`src/rtl/uart_mmio_pkg.sv`:
```
// uart_mmio_pkg: register offsets, status bit positions and decode helpers for
// the memory-mapped UART responder.
package uart_mmio_pkg;

  // Register offsets inside the 16-byte window
  localparam logic [3:0] UART_RX_STAT_OFS = 4'h0;
  localparam logic [3:0] UART_TX_STAT_OFS = 4'h4;
  localparam logic [3:0] UART_TX_DATA_OFS = 4'h8;
  localparam logic [3:0] UART_RX_DATA_OFS = 4'hC;

  // Bit positions in the RX status word (+0x0)
  localparam int UART_STAT_RX_NE_BIT  = 0;
  localparam int UART_STAT_RX_OVF_BIT = 1;
  localparam int UART_STAT_TX_OVF_BIT = 2;

  // Bit position in the TX status word (+0x4)
  localparam int UART_STAT_TX_FREE_BIT = 0;

  // One-hot decode of the current CPU access
  typedef struct packed {
    logic rd_rx_stat;
    logic rd_tx_stat;
    logic rd_rx_data;
    logic wr_tx_data;
  } uart_req_t;

  // Window hit: upper 28 address bits must match the base
  function automatic logic uart_hit(input logic [31:0] addr, input logic [31:0] base);
    return addr[31:4] == base[31:4];
  endfunction

endpackage

```
`src/rtl/uart_rx_fifo.sv`:
```
// uart_rx_fifo: synchronous byte FIFO with zero-latency head output.
// A pop on an empty FIFO is ignored; a push into a full FIFO is accepted only
// when a pop frees a slot on the same edge.
module uart_rx_fifo
  import uart_mmio_pkg::*;
#(
  parameter int DEPTH = 4
) (
  input  logic       clk,
  input  logic       reset_n,
  input  logic       push,
  input  logic [7:0] din,
  input  logic       pop,
  output logic [7:0] head,
  output logic       full,
  output logic       empty,
  output logic       push_ok
);

  localparam int PW = $clog2(DEPTH);
  localparam int CW = PW + 1;

  logic [7:0]    mem [DEPTH];
  logic [PW-1:0] wptr, rptr;
  logic [CW-1:0] cnt;
  logic          pop_ok;

  assign empty   = (cnt == '0);
  assign full    = (cnt == CW'(DEPTH));
  assign pop_ok  = pop && !empty;
  assign push_ok = push && (!full || pop_ok);
  assign head    = mem[rptr];

  // Pointer and occupancy bookkeeping; pointers wrap naturally at DEPTH
  always_ff @(posedge clk) begin
    if (!reset_n) begin
      wptr <= '0;
      rptr <= '0;
      cnt  <= '0;
    end else begin
      if (push_ok) wptr <= wptr + PW'(1);
      if (pop_ok)  rptr <= rptr + PW'(1);
      case ({push_ok, pop_ok})
        2'b10:   cnt <= cnt + CW'(1);
        2'b01:   cnt <= cnt - CW'(1);
        default: cnt <= cnt;
      endcase
    end
  end

  // Storage write; contents need no reset since pointers define validity
  always_ff @(posedge clk) begin
    if (reset_n && push_ok) mem[wptr] <= din;
  end

endmodule

```
`src/rtl/uart_mmio_responder.sv`:
```
// uart_mmio_responder: CPU load/store responder for the UART window.
// One-entry TX holding register, RX FIFO, registered read data.
// Optional feature macro: UART_MMIO_OVERRUN_EN adds sticky RX/TX overrun
// flags in status bits 1 and 2 (cleared by reading +0x0).
module uart_mmio_responder
  import uart_mmio_pkg::*;
#(
  parameter logic [31:0] BASE_ADDR = 32'h8000_0000,
  parameter int          RX_DEPTH  = 4
) (
  input  logic        clk,
  input  logic        reset_n,
  input  logic [31:0] addr,
  input  logic        rd_en,
  input  logic        wr_en,
  input  logic [31:0] wdata,
  output logic [31:0] rdata,
  output logic [7:0]  tx_data,
  output logic        tx_valid,
  input  logic        tx_ready,
  input  logic [7:0]  rx_data,
  input  logic        rx_valid
);

  uart_req_t   req;
  logic        hit;
  logic [3:0]  ofs;
  logic        tx_full, tx_drain, tx_accept;
  logic [7:0]  rx_head;
  logic        rx_full, rx_empty, rx_push_ok;
  logic        rx_ovf, tx_ovf;
  logic [31:0] rd_mux;
  logic        unused_ok;

  assign hit = uart_hit(addr, BASE_ADDR);
  assign ofs = addr[3:0];

  // Decode the access into one strobe per register function
  always_comb begin
    req            = '0;
    req.rd_rx_stat = rd_en && hit && (ofs == UART_RX_STAT_OFS);
    req.rd_tx_stat = rd_en && hit && (ofs == UART_TX_STAT_OFS);
    req.rd_rx_data = rd_en && hit && (ofs == UART_RX_DATA_OFS);
    req.wr_tx_data = wr_en && hit && (ofs == UART_TX_DATA_OFS);
  end

  uart_rx_fifo #(.DEPTH(RX_DEPTH)) u_rx_fifo (
    .clk     (clk),
    .reset_n (reset_n),
    .push    (rx_valid),
    .din     (rx_data),
    .pop     (req.rd_rx_data),
    .head    (rx_head),
    .full    (rx_full),
    .empty   (rx_empty),
    .push_ok (rx_push_ok)
  );

  // A store may refill the holding register on the same edge it drains
  assign tx_drain  = tx_full && tx_ready;
  assign tx_accept = req.wr_tx_data && (!tx_full || tx_drain);
  assign tx_valid  = tx_full;

  // TX holding register; tx_data only changes on an accepted store or reset
  always_ff @(posedge clk) begin
    if (!reset_n) begin
      tx_full <= 1'b0;
      tx_data <= '0;
    end else if (tx_accept) begin
      tx_full <= 1'b1;
      tx_data <= wdata[7:0];
    end else if (tx_drain) begin
      tx_full <= 1'b0;
    end
  end

`ifdef UART_MMIO_OVERRUN_EN
  // Sticky overrun flags; a set in the clearing cycle wins
  always_ff @(posedge clk) begin
    if (!reset_n) begin
      rx_ovf <= 1'b0;
      tx_ovf <= 1'b0;
    end else begin
      rx_ovf <= (rx_ovf && !req.rd_rx_stat) || (rx_valid && !rx_push_ok);
      tx_ovf <= (tx_ovf && !req.rd_rx_stat) || (req.wr_tx_data && !tx_accept);
    end
  end
`else
  assign rx_ovf = 1'b0;
  assign tx_ovf = 1'b0;
`endif

  // Read mux reflects state before the edge; empty data reads return 0
  always_comb begin
    rd_mux = '0;
    if (req.rd_rx_stat) begin
      rd_mux[UART_STAT_RX_NE_BIT]  = !rx_empty;
      rd_mux[UART_STAT_RX_OVF_BIT] = rx_ovf;
      rd_mux[UART_STAT_TX_OVF_BIT] = tx_ovf;
    end else if (req.rd_tx_stat) begin
      rd_mux[UART_STAT_TX_FREE_BIT] = !tx_full;
    end else if (req.rd_rx_data && !rx_empty) begin
      rd_mux[7:0] = rx_head;
    end
  end

  // Registered load data, held until the next load
  always_ff @(posedge clk) begin
    if (!reset_n)   rdata <= '0;
    else if (rd_en) rdata <= rd_mux;
  end

  assign unused_ok = &{1'b0, wdata[31:8], rx_full, rx_push_ok};

endmodule

```
`config.mk`:
```
export PLATFORM = asap7
export DESIGN_NAME = uart_mmio_responder
export DESIGN_NICKNAME = d
export VERILOG_FILES = /design/src/rtl/uart_mmio_pkg.sv /design/src/rtl/uart_rx_fifo.sv /design/src/rtl/uart_mmio_responder.sv
export SDC_FILE = /design/constraint.sdc
export NUM_CORES = 1
export LEC_CHECK = 0
export BUFFER_PORTS_ARGS = -buffer_cell BUFx2_ASAP7_75t_R
export CAP_MARGIN = 20
export CORE_ASPECT_RATIO = 0.9
export CORE_MARGIN = 1
export CORE_UTILIZATION = 46
export CORNER = WC
export CTS_CLUSTER_DIAMETER = 25
export CTS_CLUSTER_SIZE = 16
export DETAILED_ROUTE_END_ITERATION = 10
export PLACE_DENSITY = 0.77
export SYNTH_ARGS = -nofsm -noshare
export SYNTH_HDL_FRONTEND = slang
export SYNTH_SLANG_ARGS = --single-unit
```
`constraint.sdc`:
```
# times in ps, capacitances in fF
create_clock -name clk -period 430 [get_ports clk]
set_clock_uncertainty 5 [all_clocks]
set_input_delay 21.5 -clock clk [delete_from_list [all_inputs] [get_ports clk]]
set_output_delay 21.5 -clock clk [all_outputs]
set_load 1 [all_outputs]
```
==> impl_metrics.toml, run 1 <==
[power]
power_density_nw_per_um2 = 7258
p_leak_nw = 707.6
peakVddDrop_v = 0.002400
power_uw = 408.0

[route]
drtIter0Drc = 43
ant_nets = 0
dr.pass1.iters = 4
wl_um = 884
via_per_inst = 6.137
drc = 0
dr_total_vias = 3400
routedWlPerCell_um = 1.596

[critical_path]
crit_family = "simple AND/OR/NAND/NOR gates"
rrSetupSlack_ps = -7
critPathKind = "flop to flop"
crit_buf_inv = 1
cp.arrival_ps = 503
slowest_delay_ps = 106
slowest_stage = "DFFHQNx1"
crit_fanout = 8
path_cells = "NAND3x2, NAND3x1, OR5x1, BUFx3, AO21x1, XNOR2x2, AND2x2"
worstPathRequired_ps = 496
crit_path_start_kind = "flop"
critPathCaptureType = "flop"

[clock_network]
htree_levels = 3
clock_latency_ps = 95
clock_sinks = 58
clockBufferDepth = 2
cts_root_buf = "BUFx2"
cts.reportedPaths.clkPinSlew_ps = 54
cts_buffers = 9
cts_tree = "built"

[layout]
fin_area_um2 = 56.21
utilization = 0.6181
antennaDiodeCount = 0
drive_gt1_frac = 0.5000
areaGrowthSynthToFinish_pct = 29.10
fin_nets = 561
nFillCells = 463

[outcome]
status = "finished, violations left"
violations = "negative setup slack"

[synthesis]
synth_seq_cells = 58
avgSynthCellArea_um2 = 0.1206
synth_warnings = 1
synth.yosys.seq_area_share = 0.3885
syn_area_um2 = 43.54
synth_flop_cell = "DFFHQNx1"
yosysUniqueCellTypes = 27
async_flop_share = 0
syn_inst = 361

[worst_hold_path]
min_path_type = "input port to flop"

[sta]
worst_pin_slew_ps = 112.4
post-route-min-period_ps = 436.5
layout_setup_ws_ps = -6.527
rsz0062_at_grt = "yes"
setup_viol = 9
slew_headroom = 0.6489
period_share = 1.015
fmax_mhz = 2291
holdWs_ps = 8.052
finalHoldViolCount = 0
setup_tns_ps = -35.65
maxSlewViolCount = 0

[floorplanning]
die-area_um2 = 137.6
core_area_um2 = 90.94
die_h_um = 11.23
dieWidth_um = 12.25
initial_core_util = 0.4788
ios = 119
row_count = 33

[run]
drv_cap = 0

[placement]
hpwlAfterDp_um = 624.7
numPortBuffers = 70
gp_congestion = 0.5343
place_area_um2 = 49.95

[grt]
grtUsageTotal = 0.07808
grt.overflow.total = 0
first_global_vias = 3221
grt_pass1_wl_mm = 1.398
grt_max_degree = 25
[logic make-up (layout without fill, tap and decap cells)]
logic type | Yosys count | in the layout | synth area share
buffers and inverters | 98 | 202 | 0.1390
xor gates and xnor gates | 2 | 2 | 0.007368
AOI/OAI and AO/OA | 96 | 96 | 0.2338
DFF | 58 | 58 | 0.3885
other | 1 | 24 | 0.001005
and+or+nand+nor | 106 | 106 | 0.2304
[registers in the layout (all words and copies together) (netlist names), named ones only]
register	flops
u_rx_fifo.wptr	2
u_rx_fifo.rptr	2
rdata	8
tx_valid	1
u_rx_fifo.cnt	3
u_rx_fifo.mem	32
tx_data	8
[final cells by class]
class | count | area [µm²] | area share
clock inverters | 1 | 0.1166 | 0.002075
clock buffers | 15 | 2.493 | 0.04436
well taps | 66 | 1.925 | 0.03424
repair buffers | 141 | 10.83 | 0.1927
multi-input cells | 204 | 20.89 | 0.3717
flip-flops and latches | 58 | 16.93 | 0.3012
inverters | 45 | 1.968 | 0.03502
tie cells | 24 | 1.050 | 0.01868
[final timing paths]
check | from | cells past startpoint | end
min reg2reg | u_rx_fifo.mem[2][0]$_DFFE_PP_ | 2 | u_rx_fifo.mem[2][0]$_DFFE_PP_
max | u_rx_fifo.cnt[1]$_SDFFE_PN0P_ | 7 | u_rx_fifo.wptr[0]$_SDFFE_PN0P_
max reg2reg | u_rx_fifo.cnt[1]$_SDFFE_PN0P_ | 7 | u_rx_fifo.wptr[0]$_SDFFE_PN0P_
min | rx_data[3] | 4 | u_rx_fifo.mem[3][3]$_DFFE_PP_
[per-stage QoR]
stage               worst slack (ps)  instances
finish                        -6.527        554
global route                  -17.32        554
CTS                           -12.61        549
detailed placement            -51.53        492
global placement              -47.45        492
floorplan                     -10.40        384
[worst reg2reg max path, stage delays in order, from the launching register on]
cell,delay [ps]
DFFHQNx1,106
NAND3x2,37
NAND3x1,17
OR5x1,93
BUFx3,47
AO21x1,37
XNOR2x2,45
AND2x2,28
[routing by layer]
layer  global-route usage  routed length, µm  up-vias
M1                      -                  -     1394
M2                 0.1780                349     1744
M3                 0.1457                378      219
M4                0.02842                115       43
M5                0.03073                 41        0
M6                      0                  0        0
M7                      0                  0        -
[synthesized netlist by cell type (all sizes together) (4+ instances only)]
master / n / area share
NOR2: 13 / 0.026
NAND2: 53 / 0.11
OA21: 46 / 0.11
INV: 45 / 0.045
OA211: 27 / 0.072
AO21: 14 / 0.028
OR3: 7 / 0.014
OAI21: 4 / 0.011
BUF: 53 / 0.094
OR4: 12 / 0.028
OR5: 5 / 0.013
DFFHQN: 58 / 0.39
[report_power, final]
part           leakage, nW  internal, mW  switching, mW
Clock                 50.7        0.0909         0.0508
Sequential             172         0.163         0.0180
Combinational          485        0.0540         0.0304
Total                  708         0.308         0.0992
[placed cells by master (no fill, tap or decap), types with 2 or more instances in the layout]
cell type,instances
BUFx2,138
DFFHQNx1,57
NAND2x1,49
OA21x2,46
INVx1,45
OA211x2,27
TIELOx1,24
AO21x1,14
NOR2x1,13
OR4x1,12
OR3x1,7
BUFx6f,6
OR5x1,5
BUFx3,5
OAI21x1,4
NAND2x2,4
OR2x2,3
AND4x1,3
AOI21x1,3
BUFx24,3
NOR3x1,2
NAND3x1,2
AND3x1,2
XNOR2x2,2
AND2x2,2
BUFx10,2
[what timing repair did]
| action | CTS | global route |
|---|---|---|
| cloned | 0 | 1 |
| setup endpoints to repair | 11 | 41 |
| hold buffers | 36 | 1 |
| hold endpoints to repair | 43 | 1 |
| setup buffers | 5 | 3 |
| pin swaps | 5 | 4 |
| resized for setup | 3 | 5 |
Power figures use the tool's default switching activity.
==> run 2, diff against run 1 <==
- CORE_UTILIZATION: 46 -> 47
- PLACE_DENSITY: 0.77 -> 0.79
- SYNTH_HIERARCHICAL: not set -> 1
- SYNTH_MINIMUM_KEEP_SIZE: not set -> 0
==> run 2 against run 1 <==
Against the previous run: the flow now finishes without violations; first-iteration DRC count increased by 63%; die area decreased by 1.5%; synthesized cell count increased by 3.6%; highest routed layer unchanged; sequential power decreased by 9.9%.
==> impl_metrics.toml, run 2 <==
[sta]
worst_pin_slew_ps = 131.2
post-route-min-period_ps = 383.4
maxSlewViolCount = 0
setup_viol = 0
fmax_mhz = 2608
finalHoldViolCount = 0
slew_headroom = 0.5899
period_share = 0.8917
setup_tns_ps = 0
layout_setup_ws_ps = 46.55
rsz0062_at_grt = "no"

[clock_network]
cts.reportedPaths.clkPinSlew_ps = 44
post_cts_resize_count = 0
cts_root_buf = "BUFx2"
cts_tree = "built"
clock_sinks = 58
clockBufferDepth = 2
clock_latency_ps = 92
cts_buffers = 9
postCtsSetupRepairBufs = 0
htree_levels = 3

[layout]
largestRegisters = "u_rx_fifo/mem x32, rdata x8, tx_data x8"
mostFrequentLayoutCell = "BUFx2"
antennaDiodeCount = 0
utilization = 0.5780
largest_reg_flops = 32
top_register = "u_rx_fifo/mem"
fin_nets = 542
layout_common_cells = "120 x BUFx2, 63 x INVx1, 57 x DFFHQNx1, 37 x AND3x1, 31 x AO21x2"
drive_gt1_frac = 0.4304
areaGrowthSynthToFinish_pct = 19.02
instances_no_fill = 533

[worst_hold_path]
min_to = "rdata[0]$_SDFFE_PN0P_"
hold_depth = 4
min_path_type = "input port to flop"
worstHoldStart = "rd_en"

[grt]
grt_pass1_wl_mm = 1.386
grt_max_degree = 29
first_global_vias = 3075
grtUsageTotal = 0.07896
grt.overflow.total = 0

[floorplanning]
row_count = 33
initial_core_util = 0.4857
die_h_um = 11.15
ios = 119
die-area_um2 = 135.6
dieWidth_um = 12.16
core_area_um2 = 89.97

[power]
peakVddDrop_v = 0.001891
p_leak_nw = 648.3
power_density_nw_per_um2 = 5900
power_uw = 306.8

[critical_path]
worstPathRequired_ps = 495
crit-reg2reg-capture = "u_rx_fifo/mem[0][5]$_DFFE_PP_"
crit_fanout = 15
r2r_start = "u_rx_fifo/cnt[1]$_SDFFE_PN0P_"
critPathKind = "flop to flop"
r2r_cells = 5
critPathCaptureType = "flop"
cp.arrival_ps = 449
crit_path_start_kind = "flop"
rrSetupSlack_ps = 47

[outcome]
status = "completed"

[route]
drc = 0
via_per_inst = 6.274
drtIter0Drc = 70
routedWlPerCell_um = 1.640
wl_um = 874
dr_total_vias = 3344
ant_nets = 0
dr.pass1.iters = 4

[run]
drv_cap = 0

[placement]
gp_congestion = 0.5258
hpwlAfterDp_um = 631.7
dpl_worst_slack_ps = 2.588
numPortBuffers = 70
numPlacedInstances = 486

[synthesis]
syn_inst = 374
synth_warnings = 33
avgSynthCellArea_um2 = 0.1168
syn_area_um2 = 43.70
[run 2: area by class of cell]
class,instances,area [µm²]
clock buffers,13,1.298
tie cells,24,1.050
multi-input cells,193,19.45
inverters,64,2.814
repair buffers,114,8.471
fillers,491,37.97
clock inverters,1,0.07290
well taps,66,1.925
flip-flops and latches,58,16.93
[run 2: power by group]
part	leakage [nW]	switching, mW	internal (mW)
logic	468	0.0248	0.0358
registers	159	0.00933	0.154
clock network	21.8	0.0434	0.0389
total	648	0.0775	0.229
[run 2: per-layer routing]
layer / wire length, µm / GRT usage / vias to the layer above / share of wire
M1: - / - / 1363 / -
M2: 333 / 0.1799 / 1683 / 0.38
M7: 0 / 0 / - / 0
M3: 379 / 0.1414 / 253 / 0.43
M6: 0 / 0 / 0 / 0
M4: 113 / 0.03316 / 45 / 0.13
M5: 48 / 0.03430 / 0 / 0.055
[run 2: how the worst max path moves through the flow]
stage                                  start                        endpoint  cells past startpoint
2_1_floorplan                       addr[12]  u_rx_fifo/wptr[1]$_SDFFE_PN0P_                      9
3_3_place_gp                        addr[12]   u_rx_fifo/mem[0][5]$_DFFE_PP_                      9
3_5_place_dp                        addr[30]   u_rx_fifo/mem[2][5]$_DFFE_PP_                      9
4_1_cts        u_rx_fifo/cnt[1]$_SDFFE_PN0P_   u_rx_fifo/mem[2][0]$_DFFE_PP_                      5
5_1_grt        u_rx_fifo/cnt[1]$_SDFFE_PN0P_   u_rx_fifo/mem[2][0]$_DFFE_PP_                      5
6_report       u_rx_fifo/cnt[1]$_SDFFE_PN0P_   u_rx_fifo/mem[0][5]$_DFFE_PP_                      5
[run 2: worst max-delay path, stage by stage (launching register included)]
cell      delay [ps]
DFFHQNx1          98
INVx1             40
OR4x1             80
BUFx6f            48
NAND2x2           41
AO21x2            44
[run 2: metrics by stage]
stage	cell area [µm²]	hold slack, ps
after floorplan	44.86	33.64
after global placement	48.23	62.15
after detailed placement	48.23	62.07
after CTS	51.72	0.5407
after global routing	52.01	0.4611
final	52.01	6.714
[run 2: repair_timing]
item | CTS | global route
hold endpoints to repair | 49 | 12
setup endpoints to repair | 0 | 0
hold buffers | 29 | 4
==> run 3, diff against run 2 <==
- CORE_UTILIZATION: 47 -> 55
- PLACE_DENSITY: 0.79 -> 0.86
- clock period: 430 -> 485 ps (I/O delays scaled with it)
==> run 3 against run 2 <==
Against the previous run: die area down 12%; combinational power shrank 12%; critical path depth unchanged; maximum frequency decreased by 2.8%; final cell count fell by 1.7%; register-to-register slack improved by 44 ps; largest power group unchanged; highest routed layer unchanged.
==> impl_metrics.toml, run 3 (synthesis gave the netlist of run 2 again) <==
[sta]
post-route-min-period_ps = 394.3
rsz0062_at_grt = "no"
setup_tns_ps = 0
finalHoldViolCount = 0
worst_pin_slew_ps = 129.5
fmax_mhz = 2536
setup_viol = 0
slew_headroom = 0.5952
period_share = 0.8130
maxSlewViolCount = 0

[layout]
areaGrowthSynthToFinish_pct = 17.55
mostFrequentLayoutCell = "BUFx2"
fin_nets = 535
largestRegisters = "u_rx_fifo/mem x32, rdata x8, tx_data x8"
largest_reg_flops = 32
antennaDiodeCount = 0
top_register = "u_rx_fifo/mem"
instances_no_fill = 524
layout_common_cells = "116 x BUFx2, 64 x INVx1, 57 x DFFHQNx1, 38 x AND3x1, 31 x AO21x2"
nFillCells = 390
drive_gt1_frac = 0.4199

[route]
wl_um = 842
via_per_inst = 6.406
dr.pass1.iters = 6
drc = 0
drtIter0Drc = 132
drt-m2-wl_um = 295
routedWlPerCell_um = 1.607
dr_total_vias = 3357
dr_wl_m4_um = 101
ant_nets = 0
dr_wl_m3_um = 374

[clock_network]
htree_levels = 3
clockBufferDepth = 2
cts_root_buf = "BUFx2"
clock_latency_ps = 91
post_cts_resize_count = 0
cts.reportedPaths.clkPinSlew_ps = 44
clock_sinks = 58
postCtsSetupRepairBufs = 0
cts_tree = "built"
cts_buffers = 9

[critical_path]
cp.arrival_ps = 459
critPathCaptureType = "flop"
crit_path_start_kind = "flop"
slowest_delay_ps = 108
crit_buf_inv = 2
crit_family = "simple AND/OR/NAND/NOR gates"
critPathKind = "flop to flop"
slowest_stage = "DFFHQNx1"
worstPathRequired_ps = 549
crit_fanout = 32
path_cells = "INVx1, OR4x1, BUFx6f, NAND2x2, AO21x2"

[floorplanning]
core_area_um2 = 78.19
die_h_um = 10.46
ios = 119
row_count = 31
die-area_um2 = 119.1
dieWidth_um = 11.40
initial_core_util = 0.5588

[placement]
numPortBuffers = 70
numPlacedInstances = 478
hpwlAfterDp_um = 615.3
gp_congestion = 0.5380

[grt]
grtUsageTotal = 0.08788
first_global_vias = 3303
grt.overflow.total = 0
grt_pass1_wl_mm = 1.349
grt_max_degree = 33

[power]
combPwrFrac = 0.193
clkPwrFrac = 0.281
power.internal_uw = 207.6
power_density_nw_per_um2 = 5371
switchingPower_uw = 67.62
seqPwrFrac = 0.525
swShare = 0.2451
peakVddDrop_v = 0.002057
p_leak_nw = 636.1

[outcome]
status = "completed"

[run]
drv_cap = 0

[worst_hold_path]
min_path_type = "input port to flop"
run 3: changes by cell type in the layout (fill, tap and decap cells not counted):
cell and change:
AND3x4 -1, BUFx4f +1, INVx2 -1, AND3x1 +1, BUFx6f -1, INVx3 -1
BUFx2 -4, INVx1 +1
run 3: through the flow:
step / hold WS (ps) / power (mW) / utilization / worst slack (ps) / area [µm²]
2_1_floorplan: 36.39 / 0.1911 / - / 15.11 / 44.70
4_1_cts: 0.1884 / 0.2751 / 0.6541 / 95.97 / 51.15
6_report: 5.460 / 0.2759 / 0.6569 / 90.69 / 51.37
3_5_place_dp: 64.88 / 0.1989 / 0.6090 / 33.67 / 47.62
3_3_place_gp: 63.62 / 0.1980 / 0.6090 / 43.03 / 47.62
5_1_grt: -0.2645 / 0.2840 / 0.6569 / 78.09 / 51.37
run 3: timing repair:
item                                    CTS  global route
hold buffers                             27             3
endpoints found under the setup margin    0             0
hold endpoints to repair                 49             4
run 3: worst paths after layout:
| check | depth (start not counted) | endpoint | slack [ps] | start |
|---|---|---|---|---|
| hold reg to reg | 2 | rdata[1]$_SDFFE_PN0P_ | 96 | rdata[1]$_SDFFE_PN0P_ |
| setup reg to reg | 5 | u_rx_fifo/mem[3][0]$_DFFE_PP_ | 91 | u_rx_fifo/cnt[0]$_SDFFE_PN0P_ |
| hold / removal | 5 | tx_valid$_SDFFE_PN0P_ | 5 | tx_ready |
| setup / recovery | 5 | u_rx_fifo/mem[3][0]$_DFFE_PP_ | 91 | u_rx_fifo/cnt[0]$_SDFFE_PN0P_ |
run 3: cell type report:
class / instances / area, µm² / share of cell area
Sequential cell: 58 / 16.93 / 0.3295
Timing Repair Buffer: 107 / 7.888 / 0.1536
Tap cell: 62 / 1.808 / 0.03520
Tie cell: 24 / 1.050 / 0.02044
Multi-Input combinational cell: 193 / 19.33 / 0.3764
Inverter: 64 / 2.799 / 0.05450
Clock buffer: 16 / 1.560 / 0.03037
run 3: worst reg2reg max path, stage delays in order, from the launching register on:
cell,delay (ps)
DFFHQNx1,108
INVx1,34
OR4x1,71
BUFx6f,49
NAND2x2,63
AO21x2,43
run 3: layer usage:
metal	part of all wire	vias to the layer above	GRT usage
M7	0	-	0
M5	0.083	0	0.05363
M1	-	1351	-
M3	0.44	231	0.1585
M4	0.12	68	0.03328
M2	0.35	1707	0.1888
M6	0	0	0
run 3: power groups by stage:
stage / logic [mW] / clock network, mW / registers, mW
floorplan: 0.0425 / 0 / 0.149
global placement: 0.0486 / 0 / 0.149
detailed placement: 0.0493 / 0 / 0.150
CTS: 0.0526 / 0.0776 / 0.145
global route: 0.0562 / 0.0823 / 0.146
finish: 0.0534 / 0.0776 / 0.145
